The PDK used here is IHP SG13G2 with a modified .lib file: the timing, capacitance and power values were changed, while the .lef, .gds and wire RC files are unchanged. All results below are for the modified .lib, and differ from what the original PDK gives.

==> src/rtl/conv_window_ctrl.sv <==
// Window sequencer for the convolution engine: tracks the raster position of
// the incoming pixel stream, flags stride-aligned KxK windows, presents their
// output-map coordinates with a valid/ready handshake and flips the ping-pong
// result bank once per frame.
//
// state | meaning
// IDLE  | waiting for the first pixel of a frame
// RUN   | accepting pixels of the current frame
// DRAIN | all pixels taken, waiting for the last window to be consumed
// DONE  | one-cycle frame_done, result bank swaps on exit
module conv_window_ctrl #(
  parameter int IMG_W  = 28,
  parameter int IMG_H  = 28,
  parameter int K      = 3,
  parameter int STRIDE = 1,
  localparam int OUT_W = (IMG_W - K) / STRIDE + 1,
  localparam int OUT_H = (IMG_H - K) / STRIDE + 1,
  localparam int XW    = (OUT_W > 1) ? $clog2(OUT_W) : 1,
  localparam int YW    = (OUT_H > 1) ? $clog2(OUT_H) : 1,
  localparam int CW    = (IMG_W > 1) ? $clog2(IMG_W) : 1,
  localparam int RW    = (IMG_H > 1) ? $clog2(IMG_H) : 1
) (
  input  logic          clk,
  input  logic          reset,
  input  logic          valid_in,
  input  logic          ready_in,
  output logic          ready_out,
  output logic          oe,
  output logic          valid_out,
  output logic [XW-1:0] out_x,
  output logic [YW-1:0] out_y,
  output logic [CW-1:0] col,
  output logic [RW-1:0] row,
  output logic          pp_sel,
  output logic          frame_done,
  output logic          busy
);

  localparam int PW = (STRIDE > 1) ? $clog2(STRIDE) : 1;

  localparam logic [CW-1:0] COL_LAST = CW'(IMG_W - 1);
  localparam logic [RW-1:0] ROW_LAST = RW'(IMG_H - 1);
  localparam logic [CW-1:0] COL_WIN  = CW'(K - 1);
  localparam logic [RW-1:0] ROW_WIN  = RW'(K - 1);
  localparam logic [XW-1:0] X_LAST   = XW'(OUT_W - 1);
  localparam logic [YW-1:0] Y_LAST   = YW'(OUT_H - 1);
  localparam logic [PW-1:0] PH_LAST  = PW'(STRIDE - 1);

  typedef enum logic [1:0] {IDLE, RUN, DRAIN, DONE} state_t;

  state_t        state, state_nxt;
  logic [PW-1:0] col_phase, row_phase;
  logic          col_last, row_last, last_pix;
  logic          hit, consume;

  assign col_last = (col == COL_LAST);
  assign row_last = (row == ROW_LAST);
  assign last_pix = col_last && row_last;

  // DRAIN/DONE close the input so the next frame cannot overlap the swap
  assign ready_out  = (!valid_out || ready_in) && (state == IDLE || state == RUN);
  assign oe         = valid_in && ready_out;
  assign consume    = valid_out && ready_in;
  assign hit        = oe && (col >= COL_WIN) && (row >= ROW_WIN)
                      && (col_phase == '0) && (row_phase == '0);
  assign busy       = (state == RUN) || (state == DRAIN);
  assign frame_done = (state == DONE);

  // Raster position of the next pixel, advanced only on accept
  always_ff @(posedge clk or negedge reset) begin
    if (!reset) begin
      col <= '0;
      row <= '0;
    end else if (oe) begin
      if (col_last) begin
        col <= '0;
        row <= row_last ? '0 : row + RW'(1);
      end else begin
        col <= col + CW'(1);
      end
    end
  end

  // Stride phases count from the first full-window column/row, wrapping at STRIDE
  always_ff @(posedge clk or negedge reset) begin
    if (!reset) begin
      col_phase <= '0;
      row_phase <= '0;
    end else if (oe) begin
      if (col_last || col < COL_WIN) begin
        col_phase <= '0;
      end else begin
        col_phase <= (col_phase == PH_LAST) ? '0 : col_phase + PW'(1);
      end
      if (col_last) begin
        if (row_last || row < ROW_WIN) begin
          row_phase <= '0;
        end else begin
          row_phase <= (row_phase == PH_LAST) ? '0 : row_phase + PW'(1);
        end
      end
    end
  end

  // Window result register; coordinates step to the next window on consume
  always_ff @(posedge clk or negedge reset) begin
    if (!reset) begin
      valid_out <= 1'b0;
      out_x     <= '0;
      out_y     <= '0;
    end else begin
      if (hit) begin
        valid_out <= 1'b1;
      end else if (ready_in) begin
        valid_out <= 1'b0;
      end
      if (consume) begin
        if (out_x == X_LAST) begin
          out_x <= '0;
          out_y <= (out_y == Y_LAST) ? '0 : out_y + YW'(1);
        end else begin
          out_x <= out_x + XW'(1);
        end
      end
    end
  end

  // Frame state register and result bank select
  always_ff @(posedge clk or negedge reset) begin
    if (!reset) begin
      state  <= IDLE;
      pp_sel <= 1'b0;
    end else begin
      state <= state_nxt;
      if (state == DONE) begin
        pp_sel <= ~pp_sel;
      end
    end
  end

  // Frame sequencing
  always_comb begin
    state_nxt = state;
    case (state)
      IDLE:  if (oe) state_nxt = last_pix ? DRAIN : RUN;
      RUN:   if (oe && last_pix) state_nxt = DRAIN;
      DRAIN: if (!valid_out || ready_in) state_nxt = DONE;
      DONE:  state_nxt = IDLE;
      default: state_nxt = IDLE;
    endcase
  end

endmodule

==> config.mk <==
export PLATFORM = ihp-sg13g2
export DESIGN_NAME = conv_window_ctrl
export DESIGN_NICKNAME = d
export VERILOG_FILES = /design/src/rtl/conv_window_ctrl.sv
export SDC_FILE = /design/constraint.sdc
export NUM_CORES = 1
export LEC_CHECK = 0
export BUFFER_PORTS_ARGS = -buffer_cell sg13g2_buf_2
export CAP_MARGIN = 10
export CORE_UTILIZATION = 53
export DETAILED_ROUTE_END_ITERATION = 8
export LIB_FILES = /design/modified/sg13g2_stdcell_typ_1p20V_25C.lib
export PLACE_DENSITY = 0.8
export SLEW_MARGIN = 20
export SYNTH_ARGS = -nofsm -noshare
export SYNTH_HDL_FRONTEND = slang
export SYNTH_SLANG_ARGS = --single-unit
==> constraint.sdc <==
create_clock -name clk -period 1.87 [get_ports clk]
set_input_delay 0.0935 -clock clk [delete_from_list [all_inputs] [get_ports clk]]
set_output_delay 0.0935 -clock clk [all_outputs]
set_load 0.03 [all_outputs]
==> ihp-sg13g2_excerpts/config.mk <==
# From ihp-sg13g2/config.mk (excerpt)
# A value set with ?= is a default, which the design's own settings replace.
export DONT_USE_CELLS += \
sg13g2_lgcp_1 \
sg13g2_sighold \
sg13g2_slgcp_1 \
sg13g2_dfrbp_2
export CORE_MARGIN ?= 17.5
export PLACE_DENSITY ?= 0.65
export MIN_ROUTING_LAYER    ?= Metal2
export MAX_ROUTING_LAYER    ?= Metal5
==> ihp-sg13g2_excerpts/tech.lef <==
# From ihp-sg13g2/lef/sg13g2_tech.lef (excerpt)
LAYER Metal1
  TYPE ROUTING ;
  DIRECTION HORIZONTAL ;
  PITCH 0.42 ;
  WIDTH 0.16 ;
END Metal1
LAYER Metal2
  TYPE ROUTING ;
  DIRECTION VERTICAL ;
  PITCH 0.48 ;
  WIDTH 0.20 ;
END Metal2
LAYER Metal3
  TYPE ROUTING ;
  DIRECTION HORIZONTAL ;
  PITCH 0.42 ;
  WIDTH 0.20 ;
END Metal3
LAYER Metal4
  TYPE ROUTING ;
  DIRECTION VERTICAL ;
  PITCH 0.48 ;
  WIDTH 0.20 ;
END Metal4
LAYER Metal5
  TYPE ROUTING ;
  DIRECTION HORIZONTAL ;
  PITCH 0.42 ;
  WIDTH 0.20 ;
END Metal5
# From ihp-sg13g2/lef/sg13g2_stdcell.lef (excerpt)
SITE CoreSite
  CLASS CORE ;
  SIZE 0.48 BY 3.78 ;
END CoreSite
==> ihp-sg13g2_excerpts/setRC.tcl <==
# From ihp-sg13g2/setRC.tcl (excerpt)
# kohm/um and pF/um, for estimates until the routed wires are extracted.
set_layer_rc -layer Metal2 -resistance 2.53519E-03 -capacitance 1.69121E-04
set_layer_rc -layer Metal3 -resistance 1.54329E-03 -capacitance 1.82832E-04
set_layer_rc -layer Metal4 -resistance 6.31424E-04 -capacitance 1.66454E-04
set_layer_rc -layer Metal5 -resistance 6.84051E-04 -capacitance 8.57431E-05
set_wire_rc -signal -resistance 2.07259E-03 -capacitance 1.73072E-04
set_wire_rc -clock -resistance 2.48603E-03 -capacitance 1.44812E-04
==> ihp-sg13g2_excerpts/modified/cells.lib <==
/* modified .lib (not the original values) */
/* An excerpt, not the whole library; the values are the modified ones that the flow read. It holds,
   for a selection of cell families, the type with the most total area after synthesis (run 1). Some
   cells of the worst setup path after layout (run 1) are included. Some of that path's arcs have
   their delay table, with only the index points near the path's slews and loads. Where several
   tables fit an arc's edges, the slowest sets its delay; tables that set no delay on this path are
   left out. Further tables are examples, with their first few index points only. Other cells,
   attributes and tables are omitted. */
/* /design/modified/sg13g2_stdcell_typ_1p20V_25C.lib (modified) */
library (sg13g2_stdcell_typ_1p20V_25C) {
  delay_model : table_lookup;
  capacitive_load_unit (1,pf);
  leakage_power_unit : "1pW";
  time_unit : "1ns";
  voltage_unit : "1V";
  nom_voltage : 1.2;
  power_lut_template (POWER_7x7ds1) {
    variable_1 : input_transition_time;
    variable_2 : total_output_net_capacitance;
  }
  lu_table_template (TIMING_DELAY_7x7ds1) {
    variable_1 : input_net_transition;
    variable_2 : total_output_net_capacitance;
  }
  power_lut_template (passive_POWER_7x1ds1) {
    variable_1 : input_transition_time;
  }
  cell (sg13g2_a21o_1) {
    area : 12.7008;
    cell_leakage_power : 87.0628;
    pin (X) {
      direction : "output";
      function : "((A1*A2)+B1)";
      max_capacitance : 0.3;
      timing () {
        related_pin : "A2";
        timing_sense : positive_unate;
        timing_type : combinational;
        when : "!B1";
        cell_rise (TIMING_DELAY_7x7ds1) {
          index_1 ("0.0186, 0.0966, 0.174");
          index_2 ("0.001, 0.0234");
          values ( \
            "0.155831, 0.285712", \
            "0.216956, 0.347616", \
            "0.261595, 0.39427" \
          );
        }
      }
    }
    pin (A1) {
      direction : "input";
      capacitance : 0.00296216;
    }
    pin (A2) {
      direction : "input";
      capacitance : 0.00306;
    }
    pin (B1) {
      direction : "input";
      capacitance : 0.00286848;
    }
  }
  cell (sg13g2_and4_1) {
    area : 14.5152;
    cell_leakage_power : 65.3209;
    pin (X) {
      direction : "output";
      function : "(A*B*C*D)";
      max_capacitance : 0.3;
      timing () {
        related_pin : "D";
        timing_sense : positive_unate;
        timing_type : combinational;
        cell_rise (TIMING_DELAY_7x7ds1) {
          index_1 ("0.0966, 0.174");
          index_2 ("0.001, 0.0234");
          values ( \
            "0.273219, 0.408882", \
            "0.30668, 0.444048" \
          );
        }
      }
    }
    pin (A) {
      direction : "input";
      capacitance : 0.00215649;
    }
    pin (B) {
      direction : "input";
      capacitance : 0.00227117;
    }
    pin (C) {
      direction : "input";
      capacitance : 0.00226698;
    }
    pin (D) {
      direction : "input";
      capacitance : 0.00227423;
    }
  }
  cell (sg13g2_and4_2) {
    area : 16.3296;
    pin (X) {
      direction : "output";
      function : "(A*B*C*D)";
      max_capacitance : 0.6;
      timing () {
        related_pin : "D";
        timing_sense : positive_unate;
        timing_type : combinational;
        cell_rise (TIMING_DELAY_7x7ds1) {
          index_1 ("0.0966, 0.174");
          index_2 ("0.001, 0.0468, 0.078");
          values ( \
            "0.320458, 0.482356, 0.560295", \
            "0.355849, 0.519051, 0.596722" \
          );
        }
      }
    }
    pin (A) {
      direction : "input";
      capacitance : 0.00216004;
    }
    pin (B) {
      direction : "input";
      capacitance : 0.00226825;
    }
    pin (C) {
      direction : "input";
      capacitance : 0.00226625;
    }
    pin (D) {
      direction : "input";
      capacitance : 0.00227236;
    }
  }
  cell (sg13g2_buf_8) {
    area : 23.5872;
    cell_leakage_power : 325.564;
    pin (X) {
      direction : "output";
      function : "A";
      max_capacitance : 2.4;
      timing () {
        related_pin : "A";
        timing_sense : positive_unate;
        timing_type : combinational;
        cell_rise (TIMING_DELAY_7x7ds1) {
          index_1 ("0.0186, 0.0966, 0.174");
          index_2 ("0.001, 0.1872");
          values ( \
            "0.0916275, 0.211086", \
            "0.153633, 0.27502", \
            "0.193973, 0.31858" \
          );
        }
      }
    }
    pin (A) {
      direction : "input";
      capacitance : 0.00702394;
    }
  }
  cell (sg13g2_dfrbpq_1) {
    area : 48.9888;
    cell_leakage_power : 393.097;
    pin (Q) {
      direction : "output";
      function : "IQ";
      max_capacitance : 0.3;
      timing () {
        related_pin : "CLK";
        timing_sense : non_unate;
        timing_type : rising_edge;
        cell_rise (TIMING_DELAY_7x7ds1) {
          index_1 ("0.0966, 0.174, 0.3294");
          index_2 ("0.001, 0.0234");
          values ( \
            "0.209394, 0.280478", \
            "0.237116, 0.30807", \
            "0.278643, 0.349573" \
          );
        }
      }
    }
    pin (CLK) {
      direction : "input";
      capacitance : 0.00282507;
      internal_power () {
        rise_power (passive_POWER_7x1ds1) {
          index_1 ("0.0186, 0.0966, 0.174");
          values ( \
            "0.010384, 0.0100209, 0.0100457" \
          );
        }
      }
    }
    pin (D) {
      direction : "input";
      capacitance : 0.00144801;
    }
    pin (RESET_B) {
      direction : "input";
      capacitance : 0.00518839;
    }
    ff (IQ,IQN) {
      clear : "RESET_B'";
      clocked_on : "CLK";
      next_state : "D";
    }
  }
  cell (sg13g2_inv_1) {
    area : 5.4432;
    cell_leakage_power : 34.0217;
    pin (Y) {
      direction : "output";
      function : "!(A)";
      max_capacitance : 0.3;
      timing () {
        related_pin : "A";
        timing_sense : negative_unate;
        timing_type : combinational;
        cell_rise (TIMING_DELAY_7x7ds1) {
          index_1 ("0.0186, 0.0966, 0.174");
          index_2 ("0.001, 0.0234, 0.039");
          values ( \
            "0.0329035, 0.135835, 0.205019", \
            "0.0637334, 0.203806, 0.275747", \
            "0.0791349, 0.257648, 0.337979" \
          );
        }
      }
    }
    pin (A) {
      direction : "input";
      capacitance : 0.00266673;
    }
  }
  cell (sg13g2_mux2_1) {
    area : 18.144;
    cell_leakage_power : 118.243;
    pin (X) {
      direction : "output";
      function : "(!S*A0)+(S*A1)";
      max_capacitance : 0.3;
      timing () {
        related_pin : "A0";
        timing_sense : positive_unate;
        timing_type : combinational;
        cell_rise (TIMING_DELAY_7x7ds1) {
          index_1 ("0.0186, 0.0966");
          index_2 ("0.001, 0.0234, 0.039");
          values ( \
            "0.109645, 0.207655, 0.269261", \
            "0.158932, 0.257404, 0.319144" \
          );
        }
      }
    }
    pin (A0) {
      direction : "input";
      capacitance : 0.00236347;
    }
    pin (A1) {
      direction : "input";
      capacitance : 0.00245192;
    }
    pin (S) {
      direction : "input";
      capacitance : 0.00429276;
    }
  }
  cell (sg13g2_nand2b_1) {
    area : 9.072;
    cell_leakage_power : 109.325;
    pin (Y) {
      direction : "output";
      function : "!(!A_N*B)";
      max_capacitance : 0.3;
      timing () {
        related_pin : "A_N";
        timing_sense : positive_unate;
        timing_type : combinational;
        cell_rise (TIMING_DELAY_7x7ds1) {
          index_1 ("0.0186, 0.0966");
          index_2 ("0.001, 0.0234, 0.039");
          values ( \
            "0.0713632, 0.161061, 0.220685", \
            "0.117054, 0.207534, 0.267414" \
          );
        }
      }
    }
    pin (A_N) {
      direction : "input";
      capacitance : 0.00251124;
    }
    pin (B) {
      direction : "input";
      capacitance : 0.00338841;
    }
  }
  cell (sg13g2_nor2b_1) {
    area : 9.072;
    cell_leakage_power : 56.0109;
    pin (Y) {
      direction : "output";
      function : "!(A+!B_N)";
      max_capacitance : 0.3;
    }
    pin (A) {
      direction : "input";
      capacitance : 0.00292348;
    }
    pin (B_N) {
      direction : "input";
      capacitance : 0.00226593;
    }
  }
  cell (sg13g2_nor2b_2) {
    area : 12.7008;
    pin (Y) {
      direction : "output";
      function : "!(A+!B_N)";
      max_capacitance : 0.6;
      timing () {
        related_pin : "B_N";
        timing_sense : positive_unate;
        timing_type : combinational;
        cell_rise (TIMING_DELAY_7x7ds1) {
          index_1 ("0.0186, 0.0966");
          index_2 ("0.001, 0.0468, 0.078");
          values ( \
            "0.119407, 0.325253, 0.461746", \
            "0.177208, 0.383233, 0.520159" \
          );
        }
      }
    }
    pin (A) {
      direction : "input";
      capacitance : 0.00567165;
    }
    pin (B_N) {
      direction : "input";
      capacitance : 0.00268047;
    }
  }
  cell (sg13g2_o21ai_1) {
    area : 9.072;
    cell_leakage_power : 74.7176;
    pin (Y) {
      direction : "output";
      function : "!((A1+A2)*B1)";
      max_capacitance : 0.3;
      timing () {
        related_pin : "A1";
        timing_sense : negative_unate;
        timing_type : combinational;
        cell_rise (TIMING_DELAY_7x7ds1) {
          index_1 ("0.0186, 0.0966");
          index_2 ("0.001, 0.0234, 0.039");
          values ( \
            "0.0795414, 0.266116, 0.393871", \
            "0.113464, 0.304678, 0.43277" \
          );
        }
      }
      internal_power () {
        related_pin : "B1";
        rise_power (POWER_7x7ds1) {
          index_1 ("0.0186, 0.0966, 0.174");
          index_2 ("0.001, 0.0234");
          values ( \
            "0.00176066, 0.00229458", \
            "0.00160122, 0.0020492", \
            "0.00175537, 0.00189881" \
          );
        }
      }
    }
    pin (A1) {
      direction : "input";
      capacitance : 0.0032704;
    }
    pin (A2) {
      direction : "input";
      capacitance : 0.00324038;
    }
    pin (B1) {
      direction : "input";
      capacitance : 0.00311334;
    }
  }
  cell (sg13g2_or2_1) {
    area : 9.072;
    cell_leakage_power : 58.5964;
    pin (X) {
      direction : "output";
      function : "(A+B)";
      max_capacitance : 0.3;
      timing () {
        related_pin : "A";
        timing_sense : positive_unate;
        timing_type : combinational;
        cell_rise (TIMING_DELAY_7x7ds1) {
          index_1 ("0.0186, 0.0966");
          index_2 ("0.001, 0.0234, 0.039");
          values ( \
            "0.0755314, 0.163937, 0.222137", \
            "0.125331, 0.214438, 0.272709" \
          );
        }
      }
    }
    pin (A) {
      direction : "input";
      capacitance : 0.00249344;
    }
    pin (B) {
      direction : "input";
      capacitance : 0.00232009;
    }
  }
  cell (sg13g2_xnor2_1) {
    area : 14.5152;
    cell_leakage_power : 85.6975;
    pin (Y) {
      direction : "output";
      function : "!(A^B)";
      max_capacitance : 0.3;
      timing () {
        related_pin : "A";
        timing_sense : non_unate;
        timing_type : combinational;
        cell_rise (TIMING_DELAY_7x7ds1) {
          index_1 ("0.0186, 0.0966, 0.174");
          index_2 ("0.001, 0.0234");
          values ( \
            "0.0576599, 0.1976", \
            "0.0868541, 0.231698", \
            "0.10499, 0.261149" \
          );
        }
      }
      internal_power () {
        related_pin : "B";
        rise_power (POWER_7x7ds1) {
          index_1 ("0.0186, 0.0966");
          index_2 ("0.001, 0.0234");
          values ( \
            "0.00898877, 0.00895141", \
            "0.00860774, 0.00878589" \
          );
        }
      }
    }
    pin (A) {
      direction : "input";
      capacitance : 0.00545314;
    }
    pin (B) {
      direction : "input";
      capacitance : 0.00493566;
    }
  }
}
(results with the modified .lib)
# The excerpt's cells in the synthesized netlist (run 1)
# synth_cell_usage
lib_cell,count,total_area_um2
dfrbpq_1,24,1175.7
xnor2_1,7,101.6
o21ai_1,10,90.7
nand2b_1,8,72.6
nor2b_1,8,72.6
mux2_1,3,54.4
a21o_1,3,38.1
inv_1,6,32.7
and4_1,2,29.0
buf_8,1,23.6
and4_2,1,16.3
nor2b_2,1,12.7
or2_1,1,9.1
other types (14),48,473.5
total,123,2202.6

# Cell delays on the worst setup path of the routed design (run 1)
# With extracted wires. A load is pins plus wire; the timer also models wire resistance, so a delay can differ from the table's value at that load.
# layout_path_start
path_type,flip-flop to flip-flop
launch_clock_arrival_ns,0.3456
# layout_arcs
lib_cell,arc,edges,input_wire_delay_ns,in_slew_ns,output_load_pF,cell_delay_ns
dfrbpq_1,CLK to Q,rise to rise,0.0000,0.1049,0.0174,0.2645
nor2b_2,B_N to Y,rise to rise,0.0001,0.0850,0.0090,0.2047
and4_2,D to X,rise to rise,0.0001,0.1010,0.0242,0.4045
and4_1,D to X,rise to rise,0.0002,0.1358,0.0152,0.3769
a21o_1,A2 to X,rise to rise,0.0001,0.1412,0.0027,0.2528
# layout_capture
t_arrival_ns,1.8496
required_time_ns,2.1082
setup_slack_ns,0.2586

(results with the modified .lib)
==> results of run 1 <==
-- power by group through the flow --
stage / Clock (mW) / Combinational, mW / Sequential (mW)
after floorplan: 0 / 0.0754 / 0.861
after global placement: 0 / 0.208 / 0.805
after detailed placement: 0 / 0.211 / 0.810
after CTS: 0.147 / 0.212 / 0.790
after global routing: 0.165 / 0.226 / 0.801
final: 0.143 / 0.206 / 0.790
-- registers in the layout, summed over array words and instances, names as in the netlist --
name,cells
valid_out,1
state,2
col,5
row,5
out_x,5
out_y,5
pp_sel,1
-- cell usage in the layout, fill, tap and decap left out, types with 6 or more instances in the layout --
master,n
inv_1,6
nor2b_1,8
dfrbpq_1,24
nand4_1,6
xnor2_1,7
nand2b_1,8
nor2_1,8
o21ai_1,10
nand2_1,6
nor3_1,6
buf_2,34
buf_1,7
-- per-stage QoR --
step	total power [mW]	hold slack [ps]	area (sq um)	util [%]	setup slack [ps]
floorplan	0.937	198	2200	-	238
global placement	1.01	285	2480	64.2	350
detailed placement	1.02	289	2480	64.2	289
CTS	1.15	39.9	2520	65.4	272
global route	1.19	21.4	2520	65.4	159
finish	1.14	37.4	2520	65.4	259
-- logic make-up after synthesis --
group,Yosys count,synth area share [%]
AND/OR/NAND/NOR,56,24.3
flip-flops,24,53.4
AO/OA/AOI/OAI,20,9.14
XOR/XNOR,10,6.59
buffers and inverters,9,3.21
multiplexers,4,3.38
-- layout make-up --
type | instances | area share, %
clock buffers | 5 | 1.80
multi-input cells | 90 | 37.9
repair buffers | 36 | 12.4
inverters | 6 | 1.29
flip-flops and latches | 24 | 46.6
-- metal layers --
layer	up-vias	share of wire, %	wire length, microns	track usage (%)
Metal1	521	-	-	-
Metal5	-	0	0	0
Metal2	450	54	2070	15.3
Metal4	0	3.2	122	0.303
Metal3	23	43	1630	8.78
-- synth_stat cells --
| library cell | instances |
|---|---|
| or2_1 | 1 |
| a221oi_1 | 1 |
| nand4_1 | 6 |
| and4_1 | 2 |
| xor2_1 | 3 |
| a21oi_1 | 4 |
| and4_2 | 1 |
| and2_1 | 3 |
| inv_1 | 6 |
| nor2b_2 | 1 |
| buf_8 | 1 |
| nand3_1 | 3 |
| nor3_1 | 6 |
| and3_1 | 2 |
| mux2_1 | 3 |
| mux2_2 | 1 |
| dfrbpq_1 | 24 |
| nor2_1 | 8 |
| nand2b_1 | 8 |
| nand2_1 | 6 |
| xnor2_1 | 7 |
| nor2b_1 | 8 |
| o21ai_1 | 10 |
| nor4_2 | 1 |
| buf_1 | 2 |
| a22oi_1 | 2 |
| a21o_1 | 3 |
-- how the worst max path moves through the flow --
stage / endpoint / slack, ps / cells after the start
4_1_cts: state[1]$_DFFE_PN0P_ / 270 / 4
3_3_place_gp: row[4]$_DFFE_PN0P_ / 350 / 4
6_report: state[1]$_DFFE_PN0P_ / 260 / 4
5_1_grt: out_y[3]$_DFFE_PN0P_ / 160 / 4
3_5_place_dp: row[4]$_DFFE_PN0P_ / 290 / 4
2_1_floorplan: row[4]$_DFFE_PN0P_ / 240 / 4
==> summary.md, run 1 <==
| Metric | Value |
|---|---|
| Outcome | completed |
| Clk_skew | around 11 ps |
| CTS root buf | buf_2 |
| Flop pwr share | 69.4% |
| Setup TNS | 0 ps |
| Gp weighted congestion | 0.471 |
| Tap Count | 0 |
| R2R depth | 4 |
| Layout Nets | around 170 |
| Max Freq | slightly above 600 MHz |
| Delay-heaviest family, CP | simple AND/OR/NAND/NOR gates |
| Post-Syn Area | 2200 sq um |
| Pwr Density | 451 nW/um^2 |
| N_diodes | 0 |
| Clk sink count | 24 |
| Netlist cell types | 27 |
| Worst min-delay path class | input port to async pin |
| Maximum vdd drop | between 2 and 2.5 mV |
| DRT Wirelength | between 3000 and 4000 microns |
| CP max stage delay | 400 ps |
| Sw Share | between 20% and 30% |
| DP Cell Count | roughly 160 |
| Bufs and invs on worst path | 0 |
| Final hold vios | 0 |
| Clk slew on worst S/H paths | 120 ps |
| CP Class | flip-flop to flip-flop |
| FF/Latch Area | about 1200 sq um |
| Hold_buf cts | 0 |
| Combinational Power Share | between 15 and 20% |
| Vias | between 900 and 1000 |
| Pint | about 0.84 mW |
| CTS tree | built |
| Top-area cell type share of the netlist area | roughly 53% |
| Clk network pwr share | between 10% and 20% |
| Area Overhead vs Synth | 14.6% |
| Layout cell share with drive strength beyond 1 | 23.6% |
| Final Non-Filler Cells | 161 |
| IO Port Bufs | 29 |
| Synthesized Nets | 127 |
| Initial antenna violation count | 0 |
| DRC violations left | 0 |
| Critical path origin | col[4]$_DFFE_PN0P_ |
| FF+latch count, synth | 24 |
| Drt wl/cell | approximately 24 microns |
| Minimum clock period | roughly 1600 ps |
| Fillers | ~190 |
| Core Area | just under 4000 sq um |
| Resized cells post-CTS | 0 |
| RSZ-0062 raised after global routing | no |
| Full die area | 9890 sq um |
| Worst skew pair latency | about 360 ps |
| Crit-path slowest cell | and4_2 |
| Setup violators final | 0 |
| Syn avg cell area | 17.9 sq um |
| Worst Path Arrival | ~1900 ps |
| Global route overflow | 0 |
| Leakage power | approximately 60 nW |
| CTS Buffer Depth | 2 |
| H-tree depth | 2 |
| Fin crit share | between 80% and 90% |
| Max-fanout violation count | 0 |
| Number of global-route vias before repair | 1044 |
| Worst slew margin | approximately four fifths |
| 1st-iter DRT viols | 67 |
| Reg2reg setup slack | about 260 ps |
| Crit. End Element | flip-flop |
| Vias per cell | 6.17 |
| Footprint of the multi-input gates | ~960 sq um |
| Reg2reg end | state[1]$_DFFE_PN0P_ |
| Top area cells in the synthesized netlist | dfrbpq_1, xnor2_1, o21ai_1 |
| Post-synth top area cell | dfrbpq_1 |
| Crit Reg-Reg Startpoint | col[4]$_DFFE_PN0P_ |
| Cts bufs inserted | 5 |
| Total GRT Usage | 5.89% |
| Psw | ~0.30 mW |
| Cell Chain, Critical Path | nor2b_2, and4_2, and4_1, a21o_1 |
| Crit path max fanout | 5 |
| Largest net degree at the start of global routing | 9 |
| Setup Buffers After CTS | 0 |
| DP Wirelength | a little over 3000 microns |
| Fin. max-slew vios | 0 |
| Seq/Total Area, Yosys | between 50% and 60% |
| Die width | ~99 microns |
| Worst slew pin tran | 480 ps |
| Yosys warns | 1 |
| Drt pass-1 iters | 4 |
| Worst endpoint required time | between 2000 and 2500 ps |
| Post-route ant nets | 0 |
| First-pass GRT wire length | between 6000 and 7000 microns |
| Post-Synthesis Cells | between 100 and 150 |
| Ports | 30 |
| Startpoint types | flip-flop |
| Starting Density | 57.0% |
| Max-Cap Viols | 0 |
| # rows | 16 |
| Die height | around 99 microns |
Power figures use the tool's default switching activity.
==> run 2, diff against run 1 <==
--- a/config.mk
+++ b/config.mk
@@ -7,10 +7,12 @@
 export LEC_CHECK = 0
 export BUFFER_PORTS_ARGS = -buffer_cell sg13g2_buf_2
 export CAP_MARGIN = 10
+export CORE_MARGIN = 35
 export CORE_UTILIZATION = 53
 export DETAILED_ROUTE_END_ITERATION = 8
 export LIB_FILES = /design/modified/sg13g2_stdcell_typ_1p20V_25C.lib
 export PLACE_DENSITY = 0.8
+export SKIP_CTS_REPAIR_TIMING = 1
 export SLEW_MARGIN = 20
 export SYNTH_ARGS = -nofsm -noshare
 export SYNTH_HDL_FRONTEND = slang
(results with the modified .lib)
==> summary.md, run 2 (synthesis results as in run 1) <==
| Metric | Value |
|---|---|
| Post-route ant nets | 0 (unchanged) |
| Drt pass-1 iters | 4 (unchanged) |
| CTS root buf | buf_2 |
| Hold slack | 39.5 ps (+2.17 ps) |
| Full die area | 18100 sq um (+83%) |
| Worst min-delay path class | input port to async pin |
| Cts bufs inserted | 5 (unchanged) |
| Minimum clock period | 1670 ps (+63.5 ps) |
| Worst slew margin | 80.5% (-0.34 points) |
| CTS Buffer Depth | 2 (unchanged) |
| IO Port Bufs | 29 (unchanged) |
| CP Class | flip-flop to flip-flop |
| Layout cell share with drive strength beyond 1 | 23.6% (unchanged) |
| Final worst setup slack | 195 ps (-63.5 ps) |
| N_diodes | 0 (unchanged) |
| Die height | 134 microns (+35%) |
| Max-fanout violation count | 0 (unchanged) |
| Leakage power | 59.5 nW (-0.41%) |
| Setup violators final | 0 (unchanged) |
| Vias | 1006 (+1.2%) |
| Clk sink count | 24 (unchanged) |
| Commonest non-fill, non-tap cell in the layout | buf_2 |
| Worst endpoint required time | 2100 ps (about the same) |
| Total GRT Usage | 3.33% (-2.6 points) |
| Max-Cap Viols | 0 (unchanged) |
| 1st-iter DRT viols | 95 (+42%) |
| Global route overflow | 0 (unchanged) |
| Largest net degree at the start of global routing | 9 (unchanged) |
| Fin. max-slew vios | 0 (unchanged) |
| Worst slew pin tran | 488 ps (+8.50 ps) |
| Drt wl/cell | 27.3 microns (+15%) |
| DRC violations left | 0 (unchanged) |
| Worst skew pair latency | 350 ps (about the same) |
| Starting Density | 56.6% (-0.43 points) |
| DP Wirelength | 3580 microns (+17%) |
| Fin crit share | 89.6% (+3.4 points) |
| Ports | 30 (unchanged) |
| Startpoint types | flip-flop |
| Final hold vios | 0 (unchanged) |
| Crit path max fanout | 6 (+1) |
| Outcome | completed |
| Max Freq | 597 MHz (-3.8%) |
| Finished Core Util | 64.9% (-0.49 points) |
| RSZ-0062 raised after global routing | no |
| FF/Latch Area | 1180 sq um (unchanged) |
| Crit. End Element | flip-flop |
| Pwr Density | 454 nW/um^2 (+0.53%) |
| Setup WS pre-CTS | 199 ps (-89.3 ps) |
| Gp weighted congestion | 0.491 (+4.3%) |
| Core Area | 3890 sq um (+0.75%) |
| Clk slew on worst S/H paths | 110 ps (about the same) |
| Clk_skew | 4.35 ps (-6.96 ps) |
| Vias per cell | 6.25 (+1.2%) |
| Area Overhead vs Synth | 14.6% (unchanged) |
| Layout Nets | 167 (unchanged) |
| Die width | 134 microns (+35%) |
| Worst Path Arrival | 1900 ps (+50 ps) |
| Commonest cells after routing, fill and taps aside | buf_2, dfrbpq_1, o21ai_1 |
| H-tree depth | 2 (unchanged) |
| First-pass GRT wire length | 6480 microns (+4.3%) |
| Setup TNS | 0 ps (unchanged) |
| CTS tree | built |
| DRT Wirelength | 4400 microns (+15%) |
| Maximum vdd drop | 3.44 mV (+38%) |
| Tap Count | 0 (unchanged) |
| Footprint of the multi-input gates | 956 sq um (unchanged) |
| Initial antenna violation count | 0 (unchanged) |
| Fillers | 204 (+5.2%) |
| Number of global-route vias before repair | 968 (-7.3%) |
| # rows | 16 (unchanged) |
==> run 2: cell counts in the layout (fill, tap and decap cells not counted) <==
Identical to the previous run, type by type.
==> run 2: final timing paths <==
check                      cells past startpoint              endpoint  slack [ps]                  start
min reg2reg                                    1    pp_sel$_DFFE_PN0P_         310     pp_sel$_DFFE_PN0P_
max in group asynchronous                      2  out_y[4]$_DFFE_PN0P_        1340                  reset
min in group clk                               3  out_x[0]$_DFFE_PN0P_          40               ready_in
max reg2reg                                    4  out_y[4]$_DFFE_PN0P_         200  valid_out$_DFFE_PN0P_
max                                            4  out_y[4]$_DFFE_PN0P_         200  valid_out$_DFFE_PN0P_
min                                            1  state[1]$_DFFE_PN0P_          40                  reset
==> run 2: cell type report <==
type                       count  area share (%)
sequential                    24            46.6
multi-input combinational     90            37.9
clock buffer                   5            1.80
inverter                       6            1.29
timing repair buffer          36            12.4
==> run 2: report_power, final <==
group | internal, mW | switching, mW
logic | 0.0753 | 0.142
clock network | 0.0392 | 0.0990
registers | 0.724 | 0.0667
total | 0.838 | 0.307
==> run 2: worst max-delay path, stage by stage, from the launching register on <==
cell	delay, ps
dfrbpq_1	280
nand4_1	340
nor4_2	500
and3_1	360
o21ai_1	80
==> run 2: per-layer routing <==
| metal | wire length (microns) | global-route usage, % |
|---|---|---|
| Metal5 | 0 | 0 |
| Metal2 | 2390 | 8.37 |
| Metal3 | 1970 | 5.27 |
| Metal4 | 48 | 0 |
==> run 2: metrics by stage <==
step | area [sq um] | instances | power, mW
finish | 2520 | 161 | 1.15
CTS | 2520 | 161 | 1.16
floorplan | 2200 | 123 | 0.937
global route | 2520 | 161 | 1.20
global placement | 2480 | 156 | 1.02
detailed placement | 2480 | 156 | 1.03
